**src/rtl/mcalu_issue_arb.sv**
```systemverilog
// mcalu_issue_arb: oldest-first issue arbiter feeding a single mcalu issue register
//
// Ports:
//   clk, rst_n                     clock, asynchronous active-low reset
//   req_valid/op/robid/rd/op1/op2  packed per-requester ready-to-issue ops (requester i in slice i)
//   req_ready                      one-hot combinational grant
//   rob_head, rob_flush            ROB head id for age ranking, pipeline flush
//   mcalu_stall                    mcalu cannot accept the held op this cycle
//   exers_*                        registered issue interface to mcalu
//   arb_busy_cycles                saturating count of cycles an issued op sat stalled
module mcalu_issue_arb #(
  parameter int NREQ = 2,
  parameter int ROBW = 7
) (
  input  logic                 clk,
  input  logic                 rst_n,
  input  logic [NREQ-1:0]      req_valid,
  input  logic [NREQ*5-1:0]    req_op,
  input  logic [NREQ*ROBW-1:0] req_robid,
  input  logic [NREQ*6-1:0]    req_rd,
  input  logic [NREQ*32-1:0]   req_op1,
  input  logic [NREQ*32-1:0]   req_op2,
  output logic [NREQ-1:0]      req_ready,
  input  logic [ROBW-1:0]      rob_head,
  input  logic                 rob_flush,
  input  logic                 mcalu_stall,
  output logic                 exers_mcalu_issue,
  output logic [4:0]           exers_mcalu_op,
  output logic [ROBW-1:0]      exers_robid,
  output logic [5:0]           exers_rd,
  output logic [31:0]          exers_op1,
  output logic [31:0]          exers_op2,
  output logic [15:0]          arb_busy_cycles
);
  localparam int IW = NREQ > 1 ? $clog2(NREQ) : 1;
  logic            ld, found;
  logic [ROBW-1:0] age, best_age;
  logic [IW-1:0]   best_idx;
  logic [4:0]      w_op;
  logic [ROBW-1:0] w_robid;
  logic [5:0]      w_rd;
  logic [31:0]     w_op1, w_op2;
  assign ld = ~exers_mcalu_issue | ~mcalu_stall;
  // Age is distance from the ROB head modulo 2^ROBW, so wrap-around ranks correctly;
  // strict compare keeps the lowest index on duplicate ages.
  always_comb begin
    found    = 1'b0;
    age      = '0;
    best_age = '0;
    best_idx = '0;
    w_op     = '0;
    w_robid  = '0;
    w_rd     = '0;
    w_op1    = '0;
    w_op2    = '0;
    for (int i = 0; i < NREQ; i++) begin
      age = req_robid[i*ROBW +: ROBW] - rob_head;
      if (req_valid[i] && (!found || age < best_age)) begin
        found    = 1'b1;
        best_age = age;
        best_idx = IW'(i);
        w_op     = req_op[i*5 +: 5];
        w_robid  = req_robid[i*ROBW +: ROBW];
        w_rd     = req_rd[i*6 +: 6];
        w_op1    = req_op1[i*32 +: 32];
        w_op2    = req_op2[i*32 +: 32];
      end
    end
  end
  assign req_ready = (ld && !rob_flush && found) ? NREQ'(1) << best_idx : '0;
  always_ff @(posedge clk or negedge rst_n) begin
    if (!rst_n) begin
      exers_mcalu_issue <= 1'b0;
      exers_mcalu_op    <= '0;
      exers_robid       <= '0;
      exers_rd          <= '0;
      exers_op1         <= '0;
      exers_op2         <= '0;
      arb_busy_cycles   <= '0;
    end else begin
      if (rob_flush) exers_mcalu_issue <= 1'b0;
      else if (ld) begin
        exers_mcalu_issue <= found;
        if (found) begin
          exers_mcalu_op <= w_op;
          exers_robid    <= w_robid;
          exers_rd       <= w_rd;
          exers_op1      <= w_op1;
          exers_op2      <= w_op2;
        end
      end
      if (exers_mcalu_issue && mcalu_stall && arb_busy_cycles != 16'hFFFF)
        arb_busy_cycles <= arb_busy_cycles + 16'd1;
    end
  end
endmodule
```
**config.mk**
```make
export PLATFORM = asap7
export DESIGN_NAME = mcalu_issue_arb
export DESIGN_NICKNAME = d
export VERILOG_FILES = /design/src/rtl/mcalu_issue_arb.sv
export SDC_FILE = /design/constraint.sdc
export NUM_CORES = 1
export LEC_CHECK = 0
export BUFFER_PORTS_ARGS = -buffer_cell BUFx3_ASAP7_75t_R
export CAP_MARGIN = 10
export CORE_AREA = 0.8 0.8 13.8 15.3
export CORNER = WC
export CTS_CLUSTER_SIZE = 28
export DETAILED_ROUTE_END_ITERATION = 10
export DIE_AREA = 0 0 14.6 16.1
export PLACE_DENSITY = 0.8
export SLEW_MARGIN = 5
export SYNTH_ARGS = -nofsm -noshare
export SYNTH_HDL_FRONTEND = slang
export SYNTH_SLANG_ARGS = --single-unit
```
**constraint.sdc**
```tcl
# times in ps, capacitances in fF
create_clock -name clk -period 852 [get_ports clk]
set_input_delay 127.8 -clock clk [delete_from_list [all_inputs] [get_ports clk]]
set_output_delay 127.8 -clock clk [all_outputs]
set_load 1 [all_outputs]
```
==> metrics.cfg, run 1 <==
[power_and_ir_drop]
power_mw = 0.361
p_switching_mw = 0.123
peakVddDrop_mv = 1.01
total_leakage_power_nw = 1300
p_sw_frac = 0.341
power_frac_comb = 0.443
power.share.clock = 0.185
seqPwrFrac = 0.372
intPower_mw = 0.237
powerDensity_mw_per_mm2 = 2950

[critical_path]
cp_max_fo = 4
arrival_ps = 671
critPathLaunchType = input port
cp_data_required_time_ps = 724
criticalPathCategory = in2out
critPathCaptureType = output pin

[synth]
synth_area_sq_um = 92.9
ys_ff_latch = 99
async_flop_share = 1.00
synth-compound-area-share = 0.286
yosys.area_share.adder = 0.0143
netlist_instances = 659
ys.flop_type = DFFASRHQNx1
synth_cell_types = 39
synth_area_per_cell_sq_um = 0.141
synth_comb_area_leader = compound AO/OA/AOI/OAI gates
yosys.area_share.simple = 0.126
synth_seq_area_share = 0.404
synth-warning-count = 1
synth-xor-area-share = 0.0523

[outcome]
status = finished clean

[finish]
fillers = 1016
antenna_cells = 0
nets = 1170
area_growth_syn_to_layout_pct = 31.7
final_layout_size_suffix_gt1_frac = 0.459

[placed_design]
dp_slack_ps = 41.2
place.gp.congestion = 0.575
dp_hpwl_mm = 1.86
port_buffers = 277

[sta]
layout_setup_ws_ps = 53.4
worst_pin_slew_ps = 250
max_freq_mhz = 1250
setup_tns_ps = 0
layout_min_cycle_time_ps = 799
setup_viol = 0
hold_viol_final = 0
slew_viol_final = 0
rsz0062_at_grt = false
max-slew-margin-rel = 0.219
skew_ps = 8.28
period_share = 0.937

[clock_tree]
clk_pin_slew_ps = 44
postCtsHoldBufs = 0
cts_root_buf = BUFx4
h-tree-depth = 3
cts_resized = 0
cts_tree = done
postCtsSetupBuffers = 0
cts_made_buffers = 9
clkSinkCount = 99
clockBufferDepth = 2
clock_latency_ps = 99

[global_route]
grt_max_degree = 83
grt_pass1_wl_mm = 3.88
gr-total-overflow = 0
grt_usage = 0.129
grt_pass1_vias = 7524

[run]
cap_viol_max_count = 0

[detailed_routing]
drtAntennaViolNets = 0
drc_errors = 0
dr.pass1.iters = 5
vias = 8289
wl_per_cell_um = 2.33
drt_iter0_markers = 458
wl_mm = 2.56
viasPerCell = 7.52

[die]
dieArea_sq_um = 235
floorplan.initialDensity = 0.501
die_w_um = 14.6
core_sq_um = 185
num_rows = 53
io_pins = 278
die_h_um = 16.1

[hold_path]
hold_path_class = in2reg

## layer usage
metal  GRT usage  vias to the layer above  wire length, um  part of all wire
M1             -                     2947                -                 -
M2         0.280                     4383              802              0.31
M3         0.256                      741             1230              0.48
M4        0.0380                      218              327              0.13
M5        0.0626                        0              209             0.082
M6             0                        0                0                 0
M7             0                        -                0                 0
## synthesized netlist by cell type, types with 2 or more instances
cell / number / area [sq um]
OA22x2: 2 / 0.292
AOI22x1: 2 / 0.292
FAx1: 2 / 0.408
BUFx6f: 3 / 0.437
DFFASRHQNx1: 99 / 37.5
AOI21x1: 4 / 0.467
XNOR2x1: 3 / 0.525
OR4x1: 4 / 0.408
XNOR2x2: 21 / 3.37
AND2x2: 12 / 1.05
AO22x1: 4 / 0.525
OAI22x1: 2 / 0.292
BUFx3: 9 / 0.787
XOR2x2: 6 / 0.962
MAJx2: 7 / 0.919
OR2x2: 4 / 0.350
BUFx2: 46 / 3.35
INVx1: 119 / 5.21
NOR2x1: 6 / 0.525
AO221x1: 84 / 12.2
OA211x2: 88 / 10.3
AND3x1: 87 / 7.61
AO21x1: 3 / 0.262
OR3x1: 12 / 1.05
NAND2x1: 5 / 0.437
OA21x2: 5 / 0.510
BUFx4f: 8 / 0.933
## layout by cell type (no fill, tap or decap), drive strengths merged, types with 5 or more instances in the layout
cell,Yosys,layout
AND3,87,87
NAND2,5,5
AND2,12,12
OA21,5,5
OA211,88,88
MAJ,7,7
XNOR2,24,24
INV,120,121
AO221,84,84
TIEHI,1,99
BUF,66,302
XOR2,6,6
NOR2,6,6
OR3,12,12
DFFASRHQN,99,99
## sequential cells by signal, indices dropped and copies added (netlist names)
register	flops
exers_op1	32
exers_mcalu_issue	1
exers_op2	32
exers_rd	6
exers_robid	7
exers_mcalu_op	5
arb_busy_cycles	16
## stage by stage
| step | util | instances | cell area [sq um] | hold slack [ps] |
|---|---|---|---|---|
| global route | 0.660 | 1102 | 122 | 27.3 |
| global placement | 0.648 | 1086 | 120 | 86.9 |
| detailed placement | 0.648 | 1086 | 120 | 87.8 |
| finish | 0.660 | 1102 | 122 | 34.5 |
| floorplan | - | 757 | 97.2 | 82.3 |
| CTS | 0.660 | 1102 | 122 | 30.9 |
## power by group through the flow
stage          registers (mW)  clock network, mW  logic [mW]
3_3_place_gp            0.137                  0       0.159
5_1_grt                 0.136             0.0697       0.168
4_1_cts                 0.134             0.0668       0.161
2_1_floorplan           0.136                  0      0.0975
3_5_place_dp            0.137                  0       0.160
6_report                0.134             0.0668       0.160
## cells by family after synthesis
| kind of cell | Yosys count |
|---|---|
| compound gates | 202 |
| buf+inv | 186 |
| simple gates | 132 |
| flops | 99 |
| xor+xnor | 30 |
| fa+ha+maj | 9 |
| other cells | 1 |
## final timing paths
path	slack, ps	start	endpoint	depth (start not counted)
setup reg to reg	323	exers_mcalu_issue	exers_op2[31]	5
hold reg to reg	86	arb_busy_cycles[15]	arb_busy_cycles[15]	1
max in group asynchronous	611	rst_n	exers_op2[31]	2
setup / recovery	53	req_robid[0]	req_ready[1]	13
min in group asynchronous	45	rst_n	exers_op2[15]	1
hold / removal	35	rob_flush	exers_mcalu_issue	2
## cell type report
class / instances / area (sq um) / share of cell area
Timing Repair Buffer: 289 / 25.3 / 0.207
Inverter: 120 / 5.29 / 0.0432
Tie cell: 99 / 4.33 / 0.0354
Tap cell: 106 / 3.09 / 0.0253
Clock buffer: 13 / 1.57 / 0.0129
Multi-Input combinational cell: 373 / 44.6 / 0.364
Clock inverter: 3 / 0.714 / 0.00584
Sequential cell: 99 / 37.5 / 0.307
## worst max-delay path, cell delays in order
cell and delay, ps:
BUFx3 21, INVx1 16, AND2x2 35, FAx1 104, OA21x2 46, OA21x2 32, OR3x1 45, OA211x2 52
OA21x2 38, OA221x2 51, NOR2x1 33, NOR2x1 28, BUFx3 40
Note: power is estimated with default switching activity, not from simulation.
==> inputs of run 2 (changes only) <==
--- a/config.mk
+++ b/config.mk
@@ -7,12 +7,12 @@
 export LEC_CHECK = 0
 export BUFFER_PORTS_ARGS = -buffer_cell BUFx3_ASAP7_75t_R
 export CAP_MARGIN = 10
-export CORE_AREA = 0.8 0.8 13.8 15.3
+export CORE_AREA = 0.8 0.8 18.4 11.6
 export CORNER = WC
 export CTS_CLUSTER_SIZE = 28
 export DETAILED_ROUTE_END_ITERATION = 10
-export DIE_AREA = 0 0 14.6 16.1
-export PLACE_DENSITY = 0.8
+export DIE_AREA = 0 0 19.2 12.4
+export PLACE_DENSITY_LB_ADDON = 0.08
 export SLEW_MARGIN = 5
 export SYNTH_ARGS = -nofsm -noshare
 export SYNTH_HDL_FRONTEND = slang
==> run 2 against run 1 <==
Compared with the run above:
- routed wire length fell by 2.7%
- clock skew fell by 1.8 ps
- design area down 1.0%
- sequential share of layout area is 0.31 points higher
- global-route usage decreased by 0.57 points
==> metrics.cfg, run 2 (synthesis gave the netlist of run 1 again) <==
[clock_tree]
cts_root_buf = BUFx4
cts_resized = 0  ; unchanged
postCtsSetupBuffers = 0  ; unchanged
clkSinkCount = 99  ; unchanged
clock_latency_ps = 97  ; -2 ps
postCtsHoldBufs = 0  ; unchanged
clk_pin_slew_ps = 42  ; about the same
h-tree-depth = 3  ; unchanged
cts_tree = done
clockBufferDepth = 2  ; unchanged
cts_made_buffers = 9  ; unchanged

[finish]
reg_top3 = exers_op1 (32), exers_op2 (32), arb_busy_cycles (16)
mostFrequentLayoutCell = BUFx3
antenna_cells = 0  ; unchanged
nets = 1171  ; +0.085%
area_growth_syn_to_layout_pct = 30.4
final_layout_size_suffix_gt1_frac = 0.459  ; +0.000543
mostFrequentLayoutCells = BUFx3, INVx1, DFFASRHQNx1, TIEHIx1, OA211x2
fin_util = 0.656  ; -0.00428
fillers = 1086  ; +6.9%

[die]
io_pins = 278  ; unchanged
floorplan.initialDensity = 0.503  ; +0.00178
die_w_um = 19.2  ; +32%
dieArea_sq_um = 238  ; +1.3%
die_h_um = 12.4  ; -23%
core_sq_um = 185  ; -0.35%
num_rows = 39  ; -26%

[detailed_routing]
dr.pass1.iters = 4  ; -1
drtAntennaViolNets = 0  ; unchanged
wl_mm = 2.50  ; -2.7%
drt_iter0_markers = 401  ; -12%
drc_errors = 0  ; unchanged
vias = 8277  ; -0.14%
wl_per_cell_um = 2.32  ; -0.25%
viasPerCell = 7.70  ; +2.4%

[run]
cap_viol_max_count = 0  ; unchanged

[power_and_ir_drop]
peakVddDrop_mv = 1.06  ; +4.0%
power.share.clock = 0.176  ; -0.009
p_switching_mw = 0.122  ; -1.1%
power_frac_comb = 0.448  ; +0.005
seqPwrFrac = 0.376  ; +0.004
powerDensity_mw_per_mm2 = 2940  ; -0.29%
p_sw_frac = 0.341  ; +0.000739
intPower_mw = 0.234  ; -1.4%
total_leakage_power_nw = 1300  ; about the same

[critical_path]
cp_top_family = compound AO/OA/AOI/OAI gates
max_stage_delay_ps = 105  ; about the same
crit_end = req_ready[0]
critPathLaunch = req_robid[0]
crit_buf_inv = 3  ; unchanged
critPathCaptureType = output pin
crit_top_cell = OA21x2
cp_max_fo = 6  ; +2
cp_data_required_time_ps = 724  ; about the same
arrival_ps = 681  ; +11 ps
reg2reg_depth = 6  ; +1
r2r_slack_ps = 328  ; +6 ps
criticalPathCategory = in2out
timing.rr.end = exers_op2[11]
crit_path_top_delay_cell = FAx1
worstPathCellList = BUFx3 > INVx1 > AND2x2 > FAx1 > OA21x2 > OA21x2 > OR3x1 > OA211x2 > OA21x2 > OA221x2 > NOR2x1 > AND2x2 > BUFx3
path_depth = 13  ; unchanged
r2r-start = exers_mcalu_issue
critPathLaunchType = input port

[outcome]
status = finished clean

[placed_design]
dp_hpwl_mm = 1.79  ; -3.7%
port_buffers = 277  ; unchanged
place.gp.congestion = 0.590  ; +2.6%

[sta]
setup_viol = 0  ; unchanged
max_freq_mhz = 1240  ; -1.3%
worst_pin_slew_ps = 222  ; -27.8 ps
max-slew-margin-rel = 0.306  ; +0.0868
layout_min_cycle_time_ps = 809  ; +10.6 ps
rsz0062_at_grt = false
slew_viol_final = 0  ; unchanged
hold_viol_final = 0  ; unchanged
period_share = 0.950  ; +0.0124
skew_ps = 6.43  ; -1.84 ps
setup_tns_ps = 0  ; unchanged

[global_route]
grt_usage = 0.123  ; -0.00571
grt_pass1_wl_mm = 3.72  ; -3.9%
gr-total-overflow = 0  ; unchanged
grt_max_degree = 83  ; unchanged
grt_pass1_vias = 7202  ; -4.3%

[hold_path]
holdPathStages = 2  ; unchanged
hold_path_class = in2reg

==> run 2: changes by cell type in the layout (fill, tap and decap cells not counted), sizes merged <==
cell	previous run	this run
CKINVDC	2	0
INV	121	124
==> run 2: layout make-up <==
class	count	area, sq um	area share
Tie cell	99	4.33	0.0357
Multi-Input combinational cell	373	44.6	0.368
Tap cell	78	2.27	0.0188
Clock inverter	4	0.394	0.00325
Timing Repair Buffer	290	25.4	0.210
Inverter	120	5.29	0.0437
Clock buffer	12	1.37	0.0113
Sequential cell	99	37.5	0.310
==> run 2: power by group through the flow <==
stage | Combinational [mW] | Clock, mW | Sequential (mW)
after floorplan | 0.0975 | 0 | 0.136
after global placement | 0.159 | 0 | 0.136
after detailed placement | 0.160 | 0 | 0.137
after CTS | 0.160 | 0.0631 | 0.134
after global routing | 0.168 | 0.0657 | 0.136
final | 0.160 | 0.0628 | 0.134
==> run 2: through the flow <==
step | hold WS (ps) | instances | cell area [sq um] | power, mW | setup WS [ps]
final | 33.7 | 1075 | 121 | 0.357 | 42.8
after global routing | 27.3 | 1075 | 121 | 0.369 | 18.9
after CTS | 31.5 | 1075 | 121 | 0.357 | 41.2
after detailed placement | 91.3 | 1059 | 119 | 0.297 | 28.4
after global placement | 90.4 | 1059 | 119 | 0.296 | 42.1
after floorplan | 82.3 | 757 | 97.2 | 0.233 | 50.1
==> run 2: worst min-delay path by stage <==
stage                        startpoint             endpoint
finish                        rob_flush    exers_mcalu_issue
global route                  rob_flush    exers_mcalu_issue
CTS                           rob_flush    exers_mcalu_issue
detailed placement  arb_busy_cycles[15]  arb_busy_cycles[15]
global placement    arb_busy_cycles[15]  arb_busy_cycles[15]
floorplan           arb_busy_cycles[15]  arb_busy_cycles[15]
==> run 2: worst reg2reg max path, stage delays in order, from the launching register on <==
cell and delay (ps):
DFFASRHQNx1 92, INVx1 30, AND2x2 45, NOR3x1 70
BUFx2 120, OA211x2 110, AO221x1 52
==> run 2: layer usage <==
metal / track usage / vias up / routed length [um]
M7: 0 / - / 0
M6: 0 / 0 / 1
M5: 0.0392 / 2 / 140
M4: 0.0464 / 169 / 428
M3: 0.208 / 794 / 1030
M2: 0.320 / 4365 / 898
M1: - / 2947 / -
==> inputs of run 3 (changes only) <==
--- a/config.mk
+++ b/config.mk
@@ -7,11 +7,11 @@
 export LEC_CHECK = 0
 export BUFFER_PORTS_ARGS = -buffer_cell BUFx3_ASAP7_75t_R
 export CAP_MARGIN = 10
-export CORE_AREA = 0.8 0.8 18.4 11.6
+export CORE_AREA = 0.8 0.8 23.7 14.8
 export CORNER = WC
 export CTS_CLUSTER_SIZE = 28
 export DETAILED_ROUTE_END_ITERATION = 10
-export DIE_AREA = 0 0 19.2 12.4
+export DIE_AREA = 0 0 24.5 15.6
 export PLACE_DENSITY_LB_ADDON = 0.08
 export SLEW_MARGIN = 5
 export SYNTH_ARGS = -nofsm -noshare
==> run 3 against run 2 <==
Compared with the run above:
- utilization down 27 points
- routed wire length up 18%
- largest cell class unchanged
- largest power group unchanged
- critical endpoint is now req_ready[1]
- via count up 0.37%
- combinational power about the same
- global-route usage down 3.1 points
- register-to-register slack better by 14 ps
- design area up 1.3%
==> metrics.cfg, run 3 (synthesis gave the netlist of run 1 again) <==
[placed_design]
place.gp.congestion = 0.554  ; -6.0%
port_buffers = 277  ; unchanged
dp_hpwl_mm = 2.06  ; +15%

[global_route]
grt_pass1_wl_mm = 4.33  ; +16%
grt_pass1_vias = 7602  ; +5.6%
grt_max_degree = 83  ; unchanged
grt_usage = 0.0921  ; -0.0312
gr-total-overflow = 0  ; unchanged

[critical_path]
timing.rr.end = arb_busy_cycles[14]
cp_top_family = compound AO/OA/AOI/OAI gates
crit_top_cell = OA21x2
max_stage_delay_ps = 102  ; -3 ps
crit_path_top_delay_cell = FAx1
r2r-start = arb_busy_cycles[7]
critPathLaunchType = input port
criticalPathCategory = in2out
critPathCaptureType = output pin
cp_data_required_time_ps = 724  ; about the same
r2r_slack_ps = 342  ; +14 ps
arrival_ps = 676  ; -5 ps
worstPathCellList = BUFx3 > INVx1 > AND2x2 > FAx1 > OA21x2 > OA21x2 > OR3x1 > OA211x2 > OA21x2 > OA221x2 > NOR2x1 > NOR2x1 > BUFx3
critPathLaunch = req_robid[0]
crit_buf_inv = 3  ; unchanged
cp_max_fo = 3  ; -3
reg2reg_depth = 7  ; +1

[detailed_routing]
dr.pass1.iters = 4  ; unchanged
wl_m3_mm = 1.25  ; +21%
m2Wirelength_mm = 1.18  ; +32%
wl_m4_um = 297  ; -31%
wl_per_cell_um = 2.67  ; +15%
drc_errors = 0  ; unchanged
vias = 8308  ; +0.37%
viasPerCell = 7.55  ; -1.9%
drtAntennaViolNets = 0  ; unchanged
wl_mm = 2.94  ; +18%
drt_iter0_markers = 326  ; -19%

[finish]
antenna_cells = 0  ; unchanged
nets = 1172  ; +0.085%
mostFrequentLayoutCells = BUFx3, INVx1, DFFASRHQNx1, TIEHIx1, OA211x2
mostFrequentLayoutCell = BUFx3
final_layout_size_suffix_gt1_frac = 0.460  ; +0.000542
area_growth_syn_to_layout_pct = 32.2
reg_top3 = exers_op1 (32), exers_op2 (32), arb_busy_cycles (16)
fin_util = 0.390  ; -0.265

[clock_tree]
h-tree-depth = 3  ; unchanged
postCtsHoldBufs = 0  ; unchanged
cts_made_buffers = 9  ; unchanged
cts_resized = 0  ; unchanged
cts_root_buf = BUFx8
postCtsSetupBuffers = 0  ; unchanged
clock_latency_ps = 82  ; -14 ps
clockBufferDepth = 2  ; unchanged
clkSinkCount = 99  ; unchanged
clk_pin_slew_ps = 28  ; -15 ps
cts_tree = done

[power_and_ir_drop]
total_leakage_power_nw = 1310  ; +1.2%
powerDensity_mw_per_mm2 = 3030  ; +3.0%
p_switching_mw = 0.128  ; +5.3%
power.share.clock = 0.200  ; +0.024
intPower_mw = 0.243  ; +3.9%
p_sw_frac = 0.344  ; +0.00300
peakVddDrop_mv = 0.882  ; -16%
seqPwrFrac = 0.362  ; -0.014
power_frac_comb = 0.438  ; -0.010

[run]
cap_viol_max_count = 0  ; unchanged

[sta]
slew_viol_final = 0  ; unchanged
setup_viol = 0  ; unchanged
hold_viol_final = 0  ; unchanged
rsz0062_at_grt = false
worst_pin_slew_ps = 240  ; +17.5 ps
max-slew-margin-rel = 0.251  ; -0.0548
layout_min_cycle_time_ps = 804  ; -5.00 ps
setup_tns_ps = 0  ; unchanged
skew_ps = 5.00  ; -1.43 ps
max_freq_mhz = 1240  ; +0.62%
period_share = 0.944  ; -0.00587

[die]
num_rows = 51  ; +31%
dieArea_sq_um = 382  ; +61%
die_h_um = 15.6  ; +26%
die_w_um = 24.5  ; +28%
io_pins = 278  ; unchanged
core_sq_um = 315  ; +70%
floorplan.initialDensity = 0.295  ; -0.207

[hold_path]
hold_path.startpoint = rob_flush
hold_path_class = in2reg
holdPathStages = 2  ; unchanged
holdPathEnd = exers_mcalu_issue

[outcome]
status = finished clean

## run 3: area by class of cell
type	count	area [sq um]
Clock buffer	10	1.65
Inverter	120	5.29
Multi-Input combinational cell	373	44.6
Tie cell	99	4.33
Clock inverter	6	0.816
Tap cell	102	2.97
Sequential cell	99	37.5
Fill cell	1677	192
Timing Repair Buffer	291	25.6
## run 3: worst max-delay path by stage
| stage | to | cells after the start |
|---|---|---|
| floorplan | req_ready[0] | 13 |
| global placement | exers_op2[25] | 13 |
| detailed placement | exers_op2[25] | 13 |
| CTS | req_ready[1] | 13 |
| global route | req_ready[1] | 13 |
| finish | req_ready[1] | 13 |
## run 3: worst reg2reg max path: stages (launching register included)
cell and delay (ps):
DFFASRHQNx1 114, OR3x1 65, OR4x1 66, AND3x1 47, NAND3x1 57, OR3x1 60, OR3x1 39, XNOR2x2 34
## run 3: power groups by stage
stage	Clock (mW)	Combinational, mW	Sequential [mW]
floorplan	0	0.0975	0.136
global placement	0	0.165	0.137
detailed placement	0	0.164	0.137
CTS	0.0765	0.165	0.135
global route	0.0801	0.172	0.136
finish	0.0746	0.163	0.135
## run 3: metrics by stage
stage	setup slack, ps	total power, mW	hold WS [ps]	area, sq um	instances
finish	47.8	0.372	56.2	123	1100
global route	17.6	0.388	49.4	123	1100
CTS	41.0	0.376	51.1	123	1100
detailed placement	40.7	0.301	87.6	120	1084
global placement	42.5	0.302	87.0	120	1084
floorplan	50.1	0.233	82.3	97.2	757
## run 3: per-layer routing
layer,GRT usage,vias to the layer above,share of wire
M3,0.159,574,0.42
M1,-,2952,-
M4,0.0411,231,0.10
M7,0,-,0
M6,0,0,0.0031
M2,0.220,4546,0.40
M5,0.0361,5,0.070
